==> src/rtl/apple_iie_mem_pkg.sv <==
// Shared tick constants, phase type and CPU capture payload for the Apple IIe
// DRAM cycle scheduler.
package apple_iie_mem_pkg;

  localparam int unsigned TICK_W  = 5;
  localparam int unsigned ADDR_W  = 16;
  localparam int unsigned RAM_A_W = 8;

  typedef logic [TICK_W-1:0] tick_t;

  // Video half of the cycle
  localparam tick_t T_VID_ROW   = 5'd0;
  localparam tick_t T_VID_RAS   = 5'd1;
  localparam tick_t T_VID_COL   = 5'd2;
  localparam tick_t T_VID_CAS   = 5'd3;
  localparam tick_t T_VID_LATCH = 5'd5;
  localparam tick_t T_VID_END   = 5'd6;

  // CPU half of the cycle
  localparam tick_t T_CPU_ROW   = 5'd7;
  localparam tick_t T_CPU_RAS   = 5'd8;
  localparam tick_t T_CPU_COL   = 5'd9;
  localparam tick_t T_CPU_CAS   = 5'd10;
  localparam tick_t T_CPU_LATCH = 5'd12;
  localparam tick_t T_CPU_END   = 5'd13;

  typedef enum logic [1:0] {PH_VIDEO, PH_CPU, PH_STRETCH} phase_e;

  // CPU request as captured at the start of the CPU half
  typedef struct packed {
    logic [ADDR_W-1:0] a;
    logic              rw_n;
    logic              req;
    logic              aux;
  } cpu_req_t;

  // Which half of the cycle a tick belongs to
  function automatic phase_e phase_of(input tick_t t);
    if (t < T_CPU_ROW)       return PH_VIDEO;
    else if (t <= T_CPU_END) return PH_CPU;
    else                     return PH_STRETCH;
  endfunction

endpackage

==> src/rtl/apple_iie_cycle_phase_counter.sv <==
// Master-clock tick counter for one CPU cycle, with the stretched-cycle option.
// Ports:
//   clk_14m, reset     : master clock, synchronous active-high reset
//   vid_long_cycle     : sampled at tick SHORT_TICKS-2, stretches this cycle
//   t_next_c           : combinational tick value for the coming clock tick
//   clk_phi_0/1        : registered CPU clock and its complement
//   vid_advance        : registered pulse on the last tick of each cycle
module apple_iie_cycle_phase_counter
  import apple_iie_mem_pkg::*;
#(
  parameter int unsigned SHORT_TICKS = 14,
  parameter int unsigned LONG_TICKS  = 16
) (
  input  logic  clk_14m,
  input  logic  reset,
  input  logic  vid_long_cycle,
  output tick_t t_next_c,
  output logic  clk_phi_0,
  output logic  clk_phi_1,
  output logic  vid_advance
);

  localparam tick_t LAST_SHORT = tick_t'(SHORT_TICKS - 1);
  localparam tick_t LAST_LONG  = tick_t'(LONG_TICKS - 1);
  localparam tick_t T_SAMPLE   = tick_t'(SHORT_TICKS - 2);

  tick_t t;
  logic  long_q;
  logic  long_next;
  logic  phi0_d;
  logic  adv_d;

  // State register
  always_ff @(posedge clk_14m) begin
    if (reset) begin
      t           <= '0;
      long_q      <= 1'b0;
      clk_phi_0   <= 1'b0;
      clk_phi_1   <= 1'b1;
      vid_advance <= 1'b0;
    end else begin
      t           <= t_next_c;
      long_q      <= long_next;
      clk_phi_0   <= phi0_d;
      clk_phi_1   <= ~phi0_d;
      vid_advance <= adv_d;
    end
  end

  // Next tick; the long flag is latched once per cycle and cleared on wrap
  always_comb begin
    t_next_c  = tick_t'(t + tick_t'(1));
    long_next = long_q;
    if (t == (long_q ? LAST_LONG : LAST_SHORT)) begin
      t_next_c = '0;
    end
    if (t == T_SAMPLE) begin
      long_next = vid_long_cycle;
    end else if (t_next_c == '0) begin
      long_next = 1'b0;
    end
  end

  // Output decode of the coming tick
  always_comb begin
    phi0_d = (t_next_c >= T_CPU_ROW);
    adv_d  = (t_next_c == (long_next ? LAST_LONG : LAST_SHORT));
  end

endmodule

==> src/rtl/apple_iie_memory_cycle_scheduler.sv <==
// Time-multiplexes the shared DRAM between the video scanner (phi1 half) and
// the CPU (phi0 half): address mux, RAS/CAS/WE strobes and data-latch pulses.
// Ports:
//   clk_14m, reset                       : master clock, sync active-high reset
//   vid_a, vid_aux, vid_long_cycle       : video scanner fetch request
//   cpu_a, cpu_rw_n, cpu_req, cpu_aux    : CPU access request
//   clk_phi_0, clk_phi_1, vid_advance    : cycle timing outputs
//   ram_a, ras_n, cas_n, we_n, bank_aux  : DRAM interface
//   vid_latch, cpu_latch, cpu_done       : one-tick data strobes
module apple_iie_memory_cycle_scheduler
  import apple_iie_mem_pkg::*;
#(
  parameter int unsigned SHORT_TICKS = 14,
  parameter int unsigned LONG_TICKS  = 16
) (
  input  logic               clk_14m,
  input  logic               reset,
  input  logic [ADDR_W-1:0]  vid_a,
  input  logic               vid_aux,
  input  logic               vid_long_cycle,
  input  logic [ADDR_W-1:0]  cpu_a,
  input  logic               cpu_rw_n,
  input  logic               cpu_req,
  input  logic               cpu_aux,
  output logic               clk_phi_0,
  output logic               clk_phi_1,
  output logic               vid_advance,
  output logic [RAM_A_W-1:0] ram_a,
  output logic               ras_n,
  output logic               cas_n,
  output logic               we_n,
  output logic               bank_aux,
  output logic               vid_latch,
  output logic               cpu_latch,
  output logic               cpu_done
);

  tick_t tn;
  phase_e ph;

  logic [ADDR_W-1:0]  vid_a_q;
  logic               vid_aux_q;
  cpu_req_t           cpu_q;
  cpu_req_t           cpu_in;
  cpu_req_t           cpu_sel;
  logic [ADDR_W-1:0]  vid_a_sel;
  logic               vid_aux_sel;

  logic [RAM_A_W-1:0] ram_a_d;
  logic               bank_d;
  logic               ras_d;
  logic               cas_d;
  logic               we_d;
  logic               vl_d;
  logic               cl_d;
  logic               cd_d;

  apple_iie_cycle_phase_counter #(
    .SHORT_TICKS (SHORT_TICKS),
    .LONG_TICKS  (LONG_TICKS)
  ) u_phase (
    .clk_14m        (clk_14m),
    .reset          (reset),
    .vid_long_cycle (vid_long_cycle),
    .t_next_c       (tn),
    .clk_phi_0      (clk_phi_0),
    .clk_phi_1      (clk_phi_1),
    .vid_advance    (vid_advance)
  );

  // Requests are taken live on their capture tick, from the capture registers after
  always_comb begin
    cpu_in.a    = cpu_a;
    cpu_in.rw_n = cpu_rw_n;
    cpu_in.req  = cpu_req;
    cpu_in.aux  = cpu_aux;
    cpu_sel     = (tn == T_CPU_ROW) ? cpu_in  : cpu_q;
    vid_a_sel   = (tn == T_VID_ROW) ? vid_a   : vid_a_q;
    vid_aux_sel = (tn == T_VID_ROW) ? vid_aux : vid_aux_q;
    ph          = phase_of(tn);
  end

  // Strobe and address decode for the coming tick
  always_comb begin
    ram_a_d = ram_a;
    bank_d  = bank_aux;
    ras_d   = 1'b1;
    cas_d   = 1'b1;
    we_d    = 1'b1;
    vl_d    = 1'b0;
    cl_d    = 1'b0;
    cd_d    = 1'b0;
    case (ph)
      PH_VIDEO: begin
        // Row also re-driven at the RAS tick so the slot after reset is correct
        if (tn < T_VID_COL) begin
          ram_a_d = vid_a_sel[RAM_A_W-1:0];
          bank_d  = vid_aux_sel;
        end else begin
          ram_a_d = vid_a_sel[ADDR_W-1:RAM_A_W];
        end
        ras_d = !((tn >= T_VID_RAS) && (tn < T_VID_END));
        cas_d = !((tn >= T_VID_CAS) && (tn < T_VID_END));
        vl_d  = (tn == T_VID_LATCH);
      end
      PH_CPU: begin
        if (cpu_sel.req) begin
          if (tn < T_CPU_COL) begin
            ram_a_d = cpu_sel.a[RAM_A_W-1:0];
            bank_d  = cpu_sel.aux;
          end else begin
            ram_a_d = cpu_sel.a[ADDR_W-1:RAM_A_W];
          end
          ras_d = !((tn >= T_CPU_RAS) && (tn < T_CPU_END));
          cas_d = !((tn >= T_CPU_CAS) && (tn < T_CPU_END));
          we_d  = !((tn >= T_CPU_CAS) && (tn < T_CPU_END) && !cpu_sel.rw_n);
          cl_d  = (tn == T_CPU_LATCH) && cpu_sel.rw_n;
          cd_d  = (tn == T_CPU_LATCH);
        end
      end
      default: ;
    endcase
  end

  // Output and capture registers; video request is also taken on the reset edge
  always_ff @(posedge clk_14m) begin
    if (reset) begin
      ram_a     <= '0;
      bank_aux  <= 1'b0;
      ras_n     <= 1'b1;
      cas_n     <= 1'b1;
      we_n      <= 1'b1;
      vid_latch <= 1'b0;
      cpu_latch <= 1'b0;
      cpu_done  <= 1'b0;
      vid_a_q   <= vid_a;
      vid_aux_q <= vid_aux;
      cpu_q     <= '0;
    end else begin
      ram_a     <= ram_a_d;
      bank_aux  <= bank_d;
      ras_n     <= ras_d;
      cas_n     <= cas_d;
      we_n      <= we_d;
      vid_latch <= vl_d;
      cpu_latch <= cl_d;
      cpu_done  <= cd_d;
      if (tn == T_VID_ROW) begin
        vid_a_q   <= vid_a;
        vid_aux_q <= vid_aux;
      end
      if (tn == T_CPU_ROW) begin
        cpu_q <= cpu_in;
      end
    end
  end

endmodule

==> config.mk <==
export PLATFORM = ihp-sg13g2
export DESIGN_NAME = apple_iie_memory_cycle_scheduler
export DESIGN_NICKNAME = d
export VERILOG_FILES = /design/src/rtl/apple_iie_mem_pkg.sv /design/src/rtl/apple_iie_cycle_phase_counter.sv /design/src/rtl/apple_iie_memory_cycle_scheduler.sv
export SDC_FILE = /design/constraint.sdc
export NUM_CORES = 1
export LEC_CHECK = 0
export BUFFER_PORTS_ARGS = -buffer_cell sg13g2_buf_2
export CAP_MARGIN = 15
export CELL_PAD_IN_SITES_DETAIL_PLACEMENT = 0
export CELL_PAD_IN_SITES_GLOBAL_PLACEMENT = 1
export CORE_MARGIN = 20
export CORE_UTILIZATION = 40
export CTS_CLUSTER_DIAMETER = 30
export DETAILED_ROUTE_END_ITERATION = 7
export PLACE_DENSITY = 0.77
export SLEW_MARGIN = 20
export SYNTH_ARGS = -nofsm -noshare
export SYNTH_HDL_FRONTEND = slang
export SYNTH_SLANG_ARGS = --single-unit
==> constraint.sdc <==
create_clock -name clk_14m -period 1.25 [get_ports clk_14m]
set_clock_uncertainty 0.15 [all_clocks]
set_input_delay 0 -clock clk_14m [delete_from_list [all_inputs] [get_ports clk_14m]]
set_output_delay 0 -clock clk_14m [all_outputs]
set_load 0.1 [all_outputs]
==> results.yml, run 1 <==
synthesis:
  ys_ff_latch: 60
  yosys-mux-area-fraction_pct: 9.197
  syn_area_um2: 5741
  synthXorXnorAreaFrac_pct: 0
  avgSynthCellArea_um2: 16.74
  ys_types: 32
  yosys_warnings: 1
  syn_inst: 343
  synth_compound_area_share_pct: 16.69
  yosys.area_share.simple_pct: 16.37
  ys_seq_area_share_pct: 51.20
  synth_comb_area_leader: "compound AO/OA/AOI/OAI gates"
timing:
  relSlewSlack_pct: 89.98
  final-setup-viol-count: 48
  rsz0062_at_grt: "yes"
  finalCriticalPeriod_ns: 1.496
  timing.hold.ws_ns: 0.06449
  drv_fanout: 1
  fmax_ghz: 0.6683
  report.final.hold_viol_count: 0
  period_share_pct: 119.7
  post-route-worst-setup-slack_ns: -0.2463
  tightest_slew_ns: 0.2513
  slew_viol_final: 0
floorplanning:
  initial_core_util_pct: 42.36
  core_um2: 13550
  boundaryPins: 57
  chipHeight_um: 159.8
  fp-row-count: 30
  nWellTaps: 0
  dieArea_um2: 25540
  die_w_um: 159.8
min_path:
  worstHoldPathCells: 4
  hp-class: "primary input to register"
cts:
  clk_latency_ns: 0.33
  clockBufferDepth: 2
  clkSinkCount: 60
  clock-root-buffer: "buf_4"
  cts_tree: "built"
  htree_levels: 4
  clk_pin_slew_ns: 0.03
  cts_inserted_buffers: 17
detailed_routing:
  vias_per_cell: 5.226
  dr.pass1.iters: 5
  drt_wl_total_um: 13920
  wl_per_cell_um: 22.34
  postRouteAntennaNets: 0
  drt-initial-drc-count: 202
  vias: 3256
  drc: 0
pwr:
  peakVddDrop_uv: 7959
  p_per_area_nw_per_um2: 560.0
  p_leak_nw: 356.6
setup_path:
  rr_worst_depth: 8
  crit_path_end_kind: "register"
  cp-start-kind: "register"
  crit_arrival_ns: 1.55
  crit_type: "register to register"
  required_ns: 1.30
  critPathMaxFanout: 7
finish:
  area_delta_synth_final_pct: 56.48
  drive_above_1_share_pct: 26.32
  num-nets-final: 649
  diodes: 0
  fin_area_um2: 8983
global_routing:
  antenna_found_initial: 0
  grt_max_degree: 17
  grt_pass1_wl_um: 20560
  grtUsageTotal_pct: 7.097
  grt_pass1_vias: 3161
  globalRouteOverflowTotal: 0
placement:
  dpl.hpwl_um: 9627
  post-place-ws_ns: -0.2259
  portBuffers: 56
  dpl_cell_area_um2: 7129
  gp_congestion: 0.5101
job:
  cap_viol_max_count: 0
outcome:
  failed_checks: "max-fanout violations, negative setup slack"
  status: "finished with violations"
## final cells by class
type                    instances  area [um2]
clock buffers                  28       471.7
clock inverters                 4       21.77
fillers                       664        4570
inverters                      19       103.4
multi-input cells             239        2629
flip-flops and latches         60        2950
tie cells                      60       435.5
repair buffers                213        2371
## worst paths after layout
kind                           start                    end  slack (ns)
min                         cpu_a[9]   cpu_q[12]$_SDFF_PP0_        0.06
max reg2reg  u_phase.t[2]$_SDFF_PP0_  ram_a[2]$_SDFFE_PP0P_       -0.25
max          u_phase.t[2]$_SDFF_PP0_  ram_a[2]$_SDFFE_PP0P_       -0.25
min reg2reg       vid_a_q[0]$_DFF_P_     vid_a_q[0]$_DFF_P_        0.14
## critical path, cell delays in order, from the launching register on
cell and delay, ns:
dfrbpq_2 0.22, buf_1 0.09, nand3b_1 0.11, nor2b_2 0.11
mux2_2 0.22, a21o_2 0.16, buf_8 0.09, a221oi_1 0.12
a21oi_1 0.10
## logic make-up after synthesis
kind of cell,Yosys count
other,1
AND/OR/NAND/NOR,112
AO/OA/AOI/OAI,98
flip-flops,60
multiplexers,29
buffers and inverters,43
## power by group
group / switching, mW / internal, mW
registers: 0.0451 / 2.69
clock network: 0.612 / 1.07
logic: 0.340 / 0.268
## cell usage in the layout (no fill, tap or decap), types with 2 or more instances in the layout
master / n
a21oi_1: 34
a21oi_2: 18
a221oi_1: 8
a22oi_1: 3
and2_1: 6
buf_1: 98
buf_16: 2
buf_2: 67
buf_4: 4
buf_8: 32
dfrbpq_1: 54
dfrbpq_2: 6
dlygate4sd3_1: 38
inv_1: 23
mux2_1: 28
nand2_1: 27
nand2_2: 24
nand2b_1: 5
nand3_1: 4
nand3b_1: 4
nand4_1: 5
nor2_1: 15
nor2_2: 3
nor2b_1: 2
nor2b_2: 3
nor3_1: 5
o21ai_1: 33
or3_1: 2
tiehi: 60
## through the flow
step           util (%)  TNS [ns]  instances  power (mW)
6_report          66.28    -6.353        623       5.031
5_1_grt           66.28    -9.499        623       5.198
4_1_cts           62.97    -4.300        606       5.028
3_5_place_dp      52.60    -4.272        513       3.252
3_3_place_gp      52.60    -3.329        513       3.245
2_1_floorplan         -   -0.9814        402       3.085
## Yosys cell counts
cell type | instances | area (um2)
dfrbpq_1 | 60 | 2939
nand2_1 | 51 | 370.1
a21oi_1 | 50 | 453.6
o21ai_1 | 33 | 299.4
mux2_1 | 28 | 508.0
inv_1 | 19 | 103.4
nor2_1 | 17 | 123.4
buf_1 | 10 | 72.58
a221oi_1 | 8 | 116.1
and2_1 | 7 | 63.50
buf_2 | 7 | 63.50
nand2b_1 | 6 | 54.43
nor3_1 | 6 | 54.43
nand4_1 | 5 | 54.43
buf_4 | 4 | 58.06
nand3_1 | 4 | 36.29
nand3b_1 | 4 | 50.80
nor2b_1 | 4 | 36.29
a22oi_1 | 3 | 32.55
buf_8 | 3 | 70.76
a21oi_2 | 2 | 29.03
or3_1 | 2 | 25.40
a21o_1 | 1 | 12.70
a21o_2 | 1 | 14.52
and3_1 | 1 | 12.70
and4_1 | 1 | 14.52
mux2_2 | 1 | 19.96
nor2_2 | 1 | 10.89
nor2b_2 | 1 | 12.70
nor4_1 | 1 | 10.89
or2_1 | 1 | 9.072
tiehi | 1 | 7.258
## sequential cells by signal, indices dropped and copies added, names as in the netlist
register and flops:
vid_aux_q 1, cas_n 1, ram_a 8, u_phase.clk_phi_0 1, cpu_q 19, vid_a_q 16
u_phase.t 5, u_phase.clk_phi_1 1, cpu_latch 1, we_n 1, vid_latch 1, bank_aux 1
u_phase.vid_advance 1, cpu_done 1, u_phase.long_q 1, ras_n 1
## layer usage
layer   vias to the layer above  track usage, %  wire (um)
Metal1                     1720               -          -
Metal2                     1458           19.47       8137
Metal3                       76           10.06       5465
Metal4                        2               0        300
Metal5                        -               0         15
## repair_timing
action / in CTS / in global routing
resized for setup: 30 / 54
hold endpoints to repair: 55 / 0
hold buffers: 38 / 0
setup buffers: 24 / 19
pin swaps: 33 / 31
setup endpoints to repair: 44 / 49
Power figures use the tool's default switching activity.
==> inputs of run 2 (changes only) <==
--- a/config.mk
+++ b/config.mk
@@ -13,7 +13,7 @@
 export CORE_UTILIZATION = 40
 export CTS_CLUSTER_DIAMETER = 30
 export DETAILED_ROUTE_END_ITERATION = 7
-export PLACE_DENSITY = 0.77
+export PLACE_DENSITY = 0.74
 export SLEW_MARGIN = 20
 export SYNTH_ARGS = -nofsm -noshare
 export SYNTH_HDL_FRONTEND = slang
==> constraint.sdc (replaced) <==
create_clock -name clk_14m -period 1.5 [get_ports clk_14m]
set_clock_uncertainty 0.15 [all_clocks]
set_input_delay 0 -clock clk_14m [delete_from_list [all_inputs] [get_ports clk_14m]]
set_output_delay 0 -clock clk_14m [all_outputs]
set_load 0.1 [all_outputs]
==> run 2 against run 1 <==
  * The run still ends with max-fanout violations, negative setup slack unresolved
  * Die area stayed put
  * Sequential power is 17% lower
  * Worst setup slack better by 0.23 ns
  * Power is 20% lower
  * Critical path depth is 1 lower
  * Via count is 8.4% lower
  * Maximum frequency is 1.4% lower
  * Clock power is 24% lower
==> results.yml, run 2 (synthesis gave the netlist of run 1 again) <==
detailed_routing:
  drt_wl_total_um: 12520
  wl_per_cell_um: 22.19
  drc: 0
  drt-initial-drc-count: 128
  postRouteAntennaNets: 0
  vias_per_cell: 5.289
  wl_metal2_um: 6895
  dr.pass1.iters: 4
  wl_metal4_um: 338
  metal3_wirelength_um: 5281
  vias: 2983
setup_path:
  crit_type: "register to register"
  rrSetupSlack_ns: -0.02
  r2r-end: "ram_a[5]$_SDFFE_PP0P_"
  cp-start-kind: "register"
  rr_worst_depth: 7
  r2r_start: "u_phase.t[4]$_SDFF_PP0_"
  crit_path_end_kind: "register"
  critPathMaxFanout: 8
  startpoint: "u_phase.t[4]$_SDFF_PP0_"
  crit_arrival_ns: 1.57
  required_ns: 1.55
  endpoint: "ram_a[5]$_SDFFE_PP0P_"
finish:
  largest_reg_flops: 19
  num-nets-final: 601
  drive_above_1_share_pct: 18.26
  largestRegisters: "cpu_q x19, vid_a_q x16, ram_a x8"
  final_common_cell: "buf_2"
  diodes: 0
  layout_common_cells: "buf_2, tiehi, buf_1"
  top_register: "cpu_q"
  area_delta_synth_final_pct: 41.34
global_routing:
  grtUsageTotal_pct: 6.783
  antenna_found_initial: 0
  grt_pass1_vias: 3157
  grt_max_degree: 17
  grt_pass1_wl_um: 19750
  globalRouteOverflowTotal: 0
cts:
  htree_levels: 4
  clk_pin_slew_ns: 0.03
  clkSinkCount: 60
  clockBufferDepth: 2
  clock-root-buffer: "buf_4"
  cts_inserted_buffers: 17
  clk_latency_ns: 0.33
  cts_tree: "built"
timing:
  tightest_slew_ns: 0.2462
  finalCriticalPeriod_ns: 1.517
  relSlewSlack_pct: 90.18
  drv_fanout: 1
  tns_ns: -0.01703
  fmax_ghz: 0.6592
  post-route-worst-setup-slack_ns: -0.01703
  rsz0062_at_grt: "yes"
  report.final.hold_viol_count: 0
  period_share_pct: 101.1
  final-setup-viol-count: 1
  slew_viol_final: 0
floorplanning:
  die_w_um: 159.8
  nWellTaps: 0
  chipHeight_um: 159.8
  initial_core_util_pct: 42.36
  core_um2: 13550
  dieArea_um2: 25540
  boundaryPins: 57
  fp-row-count: 30
outcome:
  failed_checks: "max-fanout violations, negative setup slack"
  status: "finished with violations"
pwr:
  p_leak_nw: 393.1
  peakVddDrop_uv: 5607
  p_per_area_nw_per_um2: 496.9
placement:
  post-place-ws_ns: -0.07560
  portBuffers: 56
  dpl.hpwl_um: 9713
  gp_congestion: 0.5033
job:
  cap_viol_max_count: 0
min_path:
  hp-class: "primary input to register"
  min_from: "cpu_a[10]"
run 2: cell count changes in the layout (fill, tap and decap cells not counted), moves of 2 or more:
cell / before / now
buf_8: 32 / 23
buf_16: 2 / 0
buf_2: 67 / 64
a21oi_1: 34 / 50
nor2b_1: 2 / 4
nand2_2: 24 / 0
buf_4: 4 / 2
nand2_1: 27 / 51
nor2b_2: 3 / 1
a21oi_2: 18 / 2
buf_1: 98 / 55
run 2: worst min-delay path by stage:
| stage | end | slack, ns | depth (start not counted) |
|---|---|---|---|
| after global routing | vid_a_q[10]$_DFF_P_ | 0.04 | 3 |
| after detailed placement | cpu_q[16]$_SDFF_PP0_ | 0.03 | 3 |
| after global placement | cpu_q[18]$_SDFF_PP0_ | 0.02 | 3 |
| final | cpu_q[13]$_SDFF_PP0_ | 0.07 | 4 |
| after floorplan | cpu_q[10]$_SDFF_PP0_ | -0.04 | 2 |
| after CTS | cpu_q[18]$_SDFF_PP0_ | 0.05 | 4 |
run 2: metal layers:
layer   vias to the layer above  share of wire [%]  GRT usage [%]
Metal4                        0                2.7         0.2645
Metal3                       61                 42          10.52
Metal5                        -                  0              0
Metal2                     1313                 55          17.16
Metal1                     1609                  -              -
run 2: worst max-delay path, stage by stage (launching register included):
cell	delay, ns
dfrbpq_2	0.22
inv_1	0.12
nand4_1	0.18
nand3b_1	0.13
buf_8	0.11
mux2_1	0.16
a221oi_1	0.20
a21oi_1	0.11
run 2: cell type report:
type / count / area (um2)
sequential: 60 / 2950
fill: 735 / 5440
multi-input combinational: 239 / 2431
timing repair buffer: 165 / 1780
tie: 60 / 435.5
clock buffer: 17 / 391.9
inverter: 19 / 103.4
clock inverter: 4 / 21.77
run 2: stage by stage:
stage                     std cells  power (mW)  hold WS (ns)  utilization, %  area, um2
after floorplan                 402       2.569      -0.04424               -       6169
final                           564       4.032       0.06576           59.87       8114
after global placement          497       2.699       0.02191           51.50       6980
after detailed placement        497       2.701       0.02639           51.50       6980
after CTS                       557       4.050       0.05220           59.26       8032
after global routing            564       4.174       0.04070           59.87       8114
run 2: repair_timing:
action,4_1_cts,5_1_grt
pin swaps,4,10
endpoints found under the hold margin,55,0
hold buffers,38,0
setup buffers,1,7
setup endpoints to repair,7,9
gates resized for setup,6,7
run 2: power by group:
part           switching, mW  total [mW]  internal (mW)
Clock                  0.474        1.28          0.810
Combinational          0.268       0.468          0.200
Sequential            0.0340        2.28           2.25
Total                  0.775        4.03           3.26
